$ cat src/rtl/hidden_ram_arbiter.sv
// hidden_ram_arbiter
//   Round-robin arbiter and sequencer for the single-port hidden-unit RAM.
//   The RAM has a registered read address and one cycle of read latency. The
//   hidden-layer producer (A) and the output-layer consumer (B) share the RAM.
//   Requesters may hold ownership for locked bursts of up to MAX_BURST grants.
//   An optional clear sweep writes zero to every RAM entry. The sweep is
//   compiled in only when HIDDEN_RAM_ARB_CLEAR_EN is defined. Without it,
//   clr_start is ignored and clr_busy is tied low.
//
// Ports
//   clk, rst_n                    clock and asynchronous active-low reset
//   a_*/b_* req,we,lock,addr,wdata  requester transaction inputs
//   a_gnt, b_gnt                  combinational grant, one-cycle transaction
//   a_rvalid, b_rvalid            read data valid on rdata, one cycle after grant
//   rdata                         ram_q passed through (0 while in reset)
//   clr_start, clr_busy           clear sweep start pulse and sweep status
//   ram_data, ram_addr, ram_we    RAM drive
//   ram_q                         RAM read data
module hidden_ram_arbiter #(
  parameter int unsigned DATA_WIDTH = 8,
  parameter int unsigned ADDR_WIDTH = 5,
  parameter int unsigned MAX_BURST  = 4
) (
  input  logic                  clk,
  input  logic                  rst_n,
  input  logic                  a_req,
  input  logic                  a_we,
  input  logic                  a_lock,
  input  logic [ADDR_WIDTH-1:0] a_addr,
  input  logic [DATA_WIDTH-1:0] a_wdata,
  input  logic                  b_req,
  input  logic                  b_we,
  input  logic                  b_lock,
  input  logic [ADDR_WIDTH-1:0] b_addr,
  input  logic [DATA_WIDTH-1:0] b_wdata,
  output logic                  a_gnt,
  output logic                  b_gnt,
  output logic                  a_rvalid,
  output logic                  b_rvalid,
  output logic [DATA_WIDTH-1:0] rdata,
  input  logic                  clr_start,
  output logic                  clr_busy,
  output logic [DATA_WIDTH-1:0] ram_data,
  output logic [ADDR_WIDTH-1:0] ram_addr,
  output logic                  ram_we,
  input  logic [DATA_WIDTH-1:0] ram_q
);

  localparam int unsigned BW = $clog2(MAX_BURST + 1);

  typedef enum logic [1:0] {OWN_NONE, OWN_A, OWN_B} owner_t;

  owner_t                owner;
  logic                  rr_ptr;      // last granted: 0 = A, 1 = B
  logic [BW-1:0]         burst_cnt;
  logic [ADDR_WIDTH-1:0] last_addr;
  logic [DATA_WIDTH-1:0] last_data;
  logic                  clearing;
  logic                  clr_enter;
  logic [ADDR_WIDTH-1:0] clr_addr;

  logic                  gnt_any;
  logic                  gnt_lock;
  logic                  from_owner;
  logic [BW-1:0]         burst_base;
  logic [BW-1:0]         burst_next;
  logic                  keep_owner;

`ifdef HIDDEN_RAM_ARB_CLEAR_EN
  typedef enum logic {CLR_IDLE, CLR_SWEEP} clr_state_t;
  clr_state_t clr_state;

  always_ff @(posedge clk or negedge rst_n) begin
    if (!rst_n) begin
      clr_state <= CLR_IDLE;
      clr_addr  <= '0;
      clr_busy  <= 1'b0;
    end else begin
      case (clr_state)
        CLR_IDLE: begin
          if (clr_start) begin
            clr_state <= CLR_SWEEP;
            clr_busy  <= 1'b1;
          end
        end
        CLR_SWEEP: begin
          clr_addr <= clr_addr + ADDR_WIDTH'(1);
          if (clr_addr == '1) begin
            clr_state <= CLR_IDLE;
            clr_busy  <= 1'b0;
          end
        end
      endcase
    end
  end

  assign clearing  = (clr_state == CLR_SWEEP);
  assign clr_enter = (clr_state == CLR_IDLE) && clr_start;
`else
  logic unused_clr_start;
  assign unused_clr_start = clr_start;
  assign clearing  = 1'b0;
  assign clr_enter = 1'b0;
  assign clr_addr  = '0;
  assign clr_busy  = 1'b0;
`endif

  // Owner first. An owner that drops its request falls through to normal
  // arbitration, so the other side can win in the same cycle.
  always_comb begin
    a_gnt = 1'b0;
    b_gnt = 1'b0;
    if (rst_n && !clearing) begin
      if (owner == OWN_A && a_req)      a_gnt = 1'b1;
      else if (owner == OWN_B && b_req) b_gnt = 1'b1;
      else if (a_req && b_req) begin
        if (rr_ptr) a_gnt = 1'b1;
        else        b_gnt = 1'b1;
      end
      else if (a_req) a_gnt = 1'b1;
      else if (b_req) b_gnt = 1'b1;
    end
  end

  // A grant to a non-owner starts a fresh burst count. The count is never
  // inherited from a requester that just released ownership.
  always_comb begin
    gnt_any    = a_gnt | b_gnt;
    gnt_lock   = a_gnt ? a_lock : b_lock;
    from_owner = (a_gnt && owner == OWN_A) || (b_gnt && owner == OWN_B);
    burst_base = from_owner ? burst_cnt : '0;
    burst_next = burst_base + BW'(1);
    keep_owner = gnt_lock && (32'(burst_next) < MAX_BURST);
  end

  always_comb begin
    ram_we   = 1'b0;
    ram_addr = last_addr;
    ram_data = last_data;
    if (a_gnt) begin
      ram_we   = a_we;
      ram_addr = a_addr;
      ram_data = a_wdata;
    end else if (b_gnt) begin
      ram_we   = b_we;
      ram_addr = b_addr;
      ram_data = b_wdata;
    end else if (clearing) begin
      ram_we   = 1'b1;
      ram_addr = clr_addr;
      ram_data = '0;
    end
  end

  assign rdata = rst_n ? ram_q : '0;

  always_ff @(posedge clk or negedge rst_n) begin
    if (!rst_n) begin
      owner     <= OWN_NONE;
      burst_cnt <= '0;
      rr_ptr    <= 1'b1;
      a_rvalid  <= 1'b0;
      b_rvalid  <= 1'b0;
      last_addr <= '0;
      last_data <= '0;
    end else begin
      a_rvalid <= a_gnt & ~a_we;
      b_rvalid <= b_gnt & ~b_we;
      if (gnt_any) rr_ptr <= b_gnt;
      if (clr_enter || !gnt_any || !keep_owner) begin
        owner     <= OWN_NONE;
        burst_cnt <= '0;
      end else begin
        owner     <= a_gnt ? OWN_A : OWN_B;
        burst_cnt <= burst_next;
      end
      if (gnt_any || clearing) begin
        last_addr <= ram_addr;
        last_data <= ram_data;
      end
    end
  end

endmodule

$ cat config.mk
export PLATFORM = asap7
export DESIGN_NAME = hidden_ram_arbiter
export DESIGN_NICKNAME = d
export VERILOG_FILES = /design/src/rtl/hidden_ram_arbiter.sv
export SDC_FILE = /design/constraint.sdc
export NUM_CORES = 1
export LEC_CHECK = 0
export BUFFER_PORTS_ARGS = -buffer_cell BUFx2_ASAP7_75t_R
export CORE_ASPECT_RATIO = 0.75
export CORE_MARGIN = 1
export CORE_UTILIZATION = 44
export CORNER = WC
export CTS_CLUSTER_DIAMETER = 25
export DETAILED_ROUTE_END_ITERATION = 16
export GPL_TIMING_DRIVEN = 0
export PLACE_DENSITY_LB_ADDON = 0.15
export SYNTH_ARGS = -nofsm -noshare
export SYNTH_HDL_FRONTEND = slang
export SYNTH_SLANG_ARGS = --single-unit
$ cat constraint.sdc
# times in ps, capacitances in fF
create_clock -name clk -period 336 [get_ports clk]
set_clock_uncertainty 5 [all_clocks]
set_input_delay 33.6 -clock clk [delete_from_list [all_inputs] [get_ports clk]]
set_output_delay 33.6 -clock clk [all_outputs]
set_load 0.5 [all_outputs]
==> Yosys cells after proc, flatten, opt, wreduce, memory -nomap -nowiden <==
Index checks and enable logic that the tools add are counted.
{ "totals": {"reg_bits": 21, "latch_bits": 0, "ramBits": 0, "mem_bits_ro": 0, "inputBits": 43, "output_inout_bits": 27, "elab_cells": 51, "n_memories": 0} }
{ "op_classes": {"n_addsub": 1, "n_mul": 0, "div": 0, "order_cmp": 1, "n_eq_ne": 2, "n_shift": 0, "mux": 25, "bitwise_logic": 5, "n_reduce_logical": 10} }
{ "op_table": {"columns": ["cell", "n"], "rows": [
  ["8-bit two-way mux", 3],
  ["1-bit two-way mux", 16],
  ["5-bit two-way mux", 2],
  ["1-bit logical AND", 6],
  ["3-bit two-way mux", 2],
  ["2-bit two-way mux", 2],
  ["3-bit by 1-bit adder with 3-bit output (second input constant)", 1],
  ["3-bit less-than comparator (second input constant)", 1],
  ["1-bit bitwise AND", 2],
  ["2-bit by 1-bit == test with 1-bit output (second input constant)", 1],
  ["2-bit == test (second input constant)", 1],
  ["1-bit logical NOT", 2],
  ["1-bit logical OR", 2],
  ["1-bit NOT", 2],
  ["1-bit bitwise OR", 1]
]} }

==> Longest topological paths before layout <==
Gate-level depths: netlist of the first run.
{ "logic_depth": {"depth_word": 15, "mapped_depth": 6, "depth_no_buf": 5} }

==> Worst setup path after synthesis of the first run <==
OpenSTA, ideal clock, no wires.
{ "synth_path": {"path_kind": "register -> register", "start": "reg owner[0]", "end": "reg burst_cnt[0]", "setup_time_ps": 32.4, "t_arrival_ps": 317.4, "required_ps": 298.6, "setup_slack_ps": -18.8, "path_stages_with_launch": 7, "path_buffers": 2, "period_less_slack_ps": 354.8, "cell_sequence": "DFFASRHQNx1 BUFx6f NAND3x1 OA31x2 AND4x1 OA211x2 BUFx6f"} }
{ "synth_via": {"elab_chain_cells": 14, "word_cells_on_any_way": 23, "cone_classes": "add/sub: 1; order compare: 1; eq/ne: 2; mux: 9; bitwise: 1; reduce/logical: 9"} }
{ "synth_rtl": {"columns": ["element", "line", "text"], "rows": [
  ["start, declared", "53", "owner_t owner;"],
  ["start signal, assigned", "174", "owner <= a_gnt ? OWN_A : OWN_B;"],
  ["2-bit == test", "115, 130", null],
  ["1-bit logical AND", "115", "else if (owner == OWN_B && b_req) b_gnt = 1'b1;"],
  ["1-bit two-way mux", "115", null],
  ["1-bit two-way mux", "114", "if (owner == OWN_A && a_req) a_gnt = 1'b1;"],
  ["1-bit two-way mux", "113", "if (rst_n && !clearing) begin"],
  ["1-bit logical AND", "130", "from_owner = (a_gnt && owner == OWN_A) || (b_gnt && owner == OWN_B);"],
  ["1-bit logical OR", "130", null],
  ["3-bit two-way mux", "131", "burst_base = from_owner ? burst_cnt : '0;"],
  ["3-bit by 1-bit adder with 3-bit output", "132", "burst_next = burst_base + BW'(1);"],
  ["3-bit less-than comparator", "133", "keep_owner = gnt_lock && (32'(burst_next) < MAX_BURST);"],
  ["1-bit logical AND", "133", null],
  ["1-bit logical NOT", "170", "if (clr_enter || !gnt_any || !keep_owner) begin"],
  ["1-bit logical OR", "170", null],
  ["3-bit two-way mux *", "170", null],
  ["end signal, assigned", "175", "burst_cnt <= burst_next;"],
  ["end, declared", "55", "logic [BW-1:0] burst_cnt;"]
]} }
Every way passes the cells marked *; elsewhere a longest branch is shown, timed or not.
A chain may end at the register's enable or synchronous reset.

==> Final worst setup path of the first run <==
{ "layout_path": {"start": "reg owner[0]", "end": "out ram_data[5]"} }
{ "layout_via": {"elab_chain_cells": 7, "word_cells_on_any_way": 12, "cone_classes": "eq/ne: 2; mux: 8; reduce/logical: 2"} }
{ "layout_rtl": {"columns": ["element", "line", "text"], "rows": [
  ["2-bit == test", "115", null],
  ["1-bit logical AND", "115", null],
  ["1-bit two-way mux", "115", null],
  ["1-bit two-way mux", "114", null],
  ["1-bit two-way mux", "113", null],
  ["8-bit two-way mux", "144", "end else if (b_gnt) begin"],
  ["8-bit two-way mux *", "140", "if (a_gnt) begin"],
  ["end, declared", "43", "output logic [DATA_WIDTH-1:0] ram_data,"]
]} }
Marked as above.

==> impl_metrics.tcl, run 1 <==
set metrics [dict create \
    drive_above_1_share_pct 62.3 \
    max_freq_mhz 2130 \
    hold_slack_ps 6.25 \
    post-synth-top-area-cell "DFFASRHQNx1" \
    fin_crit_sh_pct 140 \
    finalSetupViolCount 35 \
    yosysTopAreaCellShare_pct 35.9 \
    grt_use_total_pct 8.01 \
    p_leak_uw 0.343 \
    crit_type "flip-flop to output port" \
    via_per_inst 6.02 \
    ys_types 26 \
    grt_max_degree 20 \
    yosysSeqAreaShare_pct 35.9 \
    first_iter_violations 19 \
    syn_inst 162 \
    r2r_cells 7 \
    multi_input_area_um2 11.4 \
    slew_headroom_pct 58.3 \
    clkLatencyLatePin_ps 69 \
    start_util_pct 46.9 \
    hold_end "last_data[2]" \
    worstHoldStart "b_wdata[2]" \
    root_buffer "BUFx2" \
    syn2layout_area_growth_pct 45.1 \
    synth-seq-cells 20 \
    grt_pass1_vias 1922 \
    cts_tree "built" \
    die_x_um 10.0 \
    routedWlPerCell_um 1.62 \
    crit_path_start_kind "flip-flop" \
    yosysWarnings 1 \
    dieHeight_um 8.00 \
    max_stage_delay_ps 103 \
    clockBufferDepth 2 \
    place_area_um2 28.0 \
    r2r_setup_slack_ps -47 \
    fin_util_pct 68.0 \
    drt-pass1-iter-count 4 \
    rr_startpoint "owner[0]" \
    cts_buffers 3 \
    dieArea_um2 79.9 \
    ir_drop_mv 1.96 \
    nets 317 \
    synth_area_leaders "DFFASRHQNx1, OA21x2, AO21x1, AND3x1, NAND2x1" \
    gr-total-overflow 0 \
    drv_slew 0 \
    setup_ws_ps -134 \
    drt_wl_total_um 511 \
    vias 1896 \
    crit_slowest_cell "DFFASRHQNx1" \
    drtAntennaViolNets 0 \
    filler_cell_count 281 \
    fin_area_um2 30.6 \
    path_cells "BUFx6f > OR2x2 > AO31x2 > BUFx6f > OA21x2 > OA21x2 > BUFx3" \
    finalCriticalPeriod_ps 470 \
    cts.sinks 20 \
    htree_levels 1 \
    hold_path_depth 3 \
    drv_cap 0 \
    gp_congestion 0.547 \
    hold_path.class "input port to flip-flop" \
    syn_avg_cell_area_um2 0.130 \
    required_ps 297 \
    diodes 0 \
    worstMarginPinSlew_ps 134 \
    grt_pass1_wl_um 825 \
    hpwl_um 381 \
    violations "setup timing" \
    worstReg2RegEnd "last_addr[3]" \
    arrival_ps 431 \
    rsz0062_at_grt "true" \
    cp_max_fo 5 \
    drc 0 \
    power.density_nw_per_um2 5370 \
    outcome "complete, but fails checks" \
    synth_area_um2 21.1 \
    io_pins 70 \
    coreArea_um2 45.0 \
    cp-end-kind "output port" \
    seq_area_um2 7.58 \
    portBuffers 67 \
    clk_pin_slew_ps 54 \
    finalHoldViolations 0 \
    placementRows 21 \
]
-- cell type report --
class                   instances  area share, %
well taps                      42           4.00
repair buffers                 91           23.9
plain buffers                  12           4.24
tie cells                      21           3.00
flip-flops and latches         20           24.8
inverters                      11           1.67
multi-input cells             114           37.1
clock buffers                   4           1.29
-- worst max-delay path, delay by kind of cell (launching register included) --
family / cells / cell delay, ps
simple gates: 1 / 37
flops: 1 / 103
buf+inv: 3 / 101
compound gates: 3 / 119
-- how the worst max path moves through the flow --
| stage | endpoint | startpoint | cells after the start | slack (ps) |
|---|---|---|---|---|
| after global routing | ram_data[5] | owner[0] | 7 | -151 |
| after CTS | ram_data[5] | owner[0] | 7 | -137 |
| after global placement | ram_data[6] | rst_n | 8 | -103 |
| after floorplan | burst_cnt[0] | owner[0] | 6 | -13 |
| after detailed placement | ram_data[6] | rst_n | 8 | -106 |
| final | ram_data[5] | owner[0] | 7 | -134 |
-- cell usage in the layout, fill, tap and decap left out, drive strengths merged, types with 2 or more instances in the layout --
cell type	n
DFFASRHQN	20
TIEHI	20
OA211	3
INV	11
OR4	2
AO21	17
NOR2	2
NAND2	15
OA21	40
AND2	10
AND3	15
OR2	3
BUF	107
-- cell families (layout without fill, tap and decap cells) --
kind of cell / Yosys count / in the layout / share of synthesized area, %
other: 2 / 21 / 0.415
DFF: 20 / 20 / 35.9
and+or+nand+nor: 49 / 49 / 21.3
AOI/OAI and AO/OA: 63 / 63 / 30.9
buffers and inverters: 26 / 118 / 10.1
xor gates and xnor gates: 1 / 1 / 0.760
adders and majority gates: 1 / 1 / 0.622
-- cells in the mapped netlist --
library cell,instances
AND2x2,10
AND3x1,15
AND4x1,1
AO21x1,17
AO22x2,1
AO31x2,1
BUFx2,5
BUFx3,3
BUFx4f,1
BUFx6f,6
DFFASRHQNx1,20
INVx1,10
INVx3,1
MAJx2,1
NAND2x1,15
NAND3x1,1
NOR2x1,2
OA211x2,3
OA21x2,40
OA31x2,1
OR2x2,2
OR2x6,1
OR4x1,2
TIEHIx1,1
TIELOx1,1
XOR2x2,1
-- routing by layer --
| layer | routed length, µm | share of wire, % | vias to the layer above | global-route usage, % |
|---|---|---|---|---|
| M1 | - | - | 750 | - |
| M2 | 175 | 34 | 955 | 16.3 |
| M3 | 223 | 44 | 153 | 14.8 |
| M4 | 78 | 15 | 38 | 5.09 |
| M5 | 34 | 6.7 | 0 | 3.46 |
| M6 | 0 | 0 | 0 | 0 |
| M7 | 0 | 0 | - | 0 |
-- power breakdown --
group / internal [µW] / switching [µW]
clock: 15.0 / 17.0
sequential: 52.1 / 3.00
combinational: 47.1 / 29.7
-- through the flow --
| stage | worst slack, ps | std cells | power (µW) | TNS [ps] |
|---|---|---|---|---|
| floorplan | -13.2 | 181 | 102 | -127 |
| global placement | -103 | 290 | 122 | -2225 |
| detailed placement | -106 | 290 | 123 | -2323 |
| CTS | -137 | 309 | 162 | -2439 |
| global route | -151 | 315 | 171 | -2924 |
| finish | -134 | 315 | 164 | -2511 |
-- sequential cells by signal, summed over array words and instances (netlist names) --
name       count
last_data      8
b_rvalid       1
last_addr      5
burst_cnt      2
owner          2
a_rvalid       1
rr_ptr         1
-- what timing repair did --
action | 4_1_cts | 5_1_grt
hold endpoints to repair | 22 | 1
setup buffers | 7 | 9
resized for setup | 28 | 13
pin swaps | 8 | 4
hold buffers | 8 | 1
cloned | 1 | 0
endpoints found under the setup margin | 28 | 35
No activity file was read; power rests on OpenSTA's default activity.
==> run 2: changes to the inputs <==
Settings changed: PLACE_DENSITY set to 0.77, PLACE_DENSITY_LB_ADDON 0.15 to unset.
==> impl_metrics.tcl, run 2 (same netlist as run 1, synthesis figures left out) <==
set metrics [dict create \
    grt_pass1_vias 1883 \
    first_iter_violations 34 \
    drtAntennaViolNets 0 \
    nets 323 \
    cp-end-kind "output port" \
    slew_headroom_pct 59.6 \
    hold_path.class "input port to flip-flop" \
    via_per_inst 5.97 \
    cp_max_fo 6 \
    grt_use_total_pct 7.77 \
    crit_path_start_kind "flip-flop" \
    finalSetupViolCount 35 \
    required_ps 297 \
    drt-pass1-iter-count 3 \
    cts.sinks 20 \
    gr-total-overflow 0 \
    wl_m2_um 181 \
    grt_max_degree 20 \
    coreArea_um2 45.0 \
    fin_setup_tns_ps -2585 \
    fin_crit_sh_pct 139 \
    max_stage_delay_ps 102 \
    outcome "complete, but fails checks" \
    crit_type "flip-flop to output port" \
    diodes 0 \
    syn2layout_area_growth_pct 48.0 \
    worstHoldStart "b_wdata[5]" \
    rr_startpoint "rr_ptr" \
    gp_congestion 0.489 \
    grt_pass1_wl_um 825 \
    arrival_ps 427 \
    clockBufferDepth 2 \
    violations "setup timing" \
    routedWlPerCell_um 1.58 \
    io_pins 70 \
    dr_wl_m4_um 64 \
    drv_slew 0 \
    htree_levels 1 \
    start_util_pct 46.9 \
    fin_util_pct 69.4 \
    rsz0062_at_grt "true" \
    worstMarginPinSlew_ps 129 \
    crit_slowest_cell "DFFASRHQNx1" \
    vias 1915 \
    dieArea_um2 79.9 \
    cts_buffers 3 \
    largest_register "last_data" \
    clkLatencyLatePin_ps 69 \
    power.density_nw_per_um2 5310 \
    cp-startpoint "rr_ptr" \
    die_x_um 10.0 \
    drv_cap 0 \
    dieHeight_um 8.00 \
    p_leak_uw 0.356 \
    hpwl_um 375 \
    finalCriticalPeriod_ps 466 \
    final_common_cell "BUFx2" \
    placementRows 21 \
    drc 0 \
    cts_tree "built" \
    final_cell_mix "BUFx2, OA21x2, BUFx3, DFFASRHQNx1, TIEHIx1" \
    finalHoldViolations 0 \
    portBuffers 67 \
    largest_reg_flops 8 \
    root_buffer "BUFx2" \
    total_power_uw 166 \
    clk_pin_slew_ps 53 \
    drt_wl_total_um 506 \
    ir_drop_mv 2.74 \
    top_regs "last_data (8), last_addr (5)" \
    drive_above_1_share_pct 63.1 \
    maxUsedRoutingLayer "M5" \
    max_freq_mhz 2150 \
    dr_wl_m3_um 220 \
    path_cells "BUFx6f > OR2x2 > AO31x2 > BUFx6f > OA21x2 > OA21x2 > BUFx3" \
    setup_ws_ps -130 \
]
[run 2: critical path: cells and delay by family, from the launching register on]
kind	cells	cell delay (ps)
compound gates	3	117
simple gates	1	37
flops	1	102
buf+inv	3	100
[run 2: final cells by class]
cell class,count,area (µm²)
plain buffers,12,1.30
clock buffers,4,0.394
fillers,260,13.8
inverters,11,0.510
multi-input cells,114,11.4
flip-flops and latches,20,7.58
well taps,42,1.22
tie cells,21,0.919
repair buffers,97,7.93
[run 2: final timing paths]
kind                                     end  slack, ps  depth (start not counted)
worst min-delay path            last_data[5]          9                          3
worst min register to register  last_addr[4]         94                          2
worst max register to register  last_addr[0]        -88                          9
max in group asynchronous             rr_ptr        256                          4
worst max-delay path             ram_data[5]       -130                          7
min in group asynchronous           a_rvalid         16                          2
[run 2: timing repair]
action	CTS	global route
setup buffers	14	8
resized for setup	28	13
endpoints found under the hold margin	22	2
gates cloned	1	0
hold buffers	7	2
pin swaps	14	7
setup endpoints to repair	28	36
[run 2: power by group]
part | switching (µW) | leakage, µW | internal (µW)
Clock | 16.3 | 0.00613 | 15.0
Combinational | 30.5 | 0.302 | 48.7
Sequential | 2.87 | 0.0483 | 52.1
[run 2: stage by stage]
step | cells | area (µm²) | setup WS [ps] | hold WS, ps
after floorplan | 181 | 21.9 | -13.2 | -14.2
after global placement | 290 | 28.0 | -101 | 48.4
after detailed placement | 290 | 28.0 | -104 | 51.2
after CTS | 313 | 30.4 | -129 | 0.519
after global routing | 321 | 31.2 | -141 | 4.42
final | 321 | 31.2 | -130 | 8.57
[run 2: routing by layer]
metal,track usage (%),vias to the layer above
M1,-,762
M2,17.2,965
M3,13.7,143
M4,3.76,45
M5,3.88,0
M6,0,0
M7,0,-
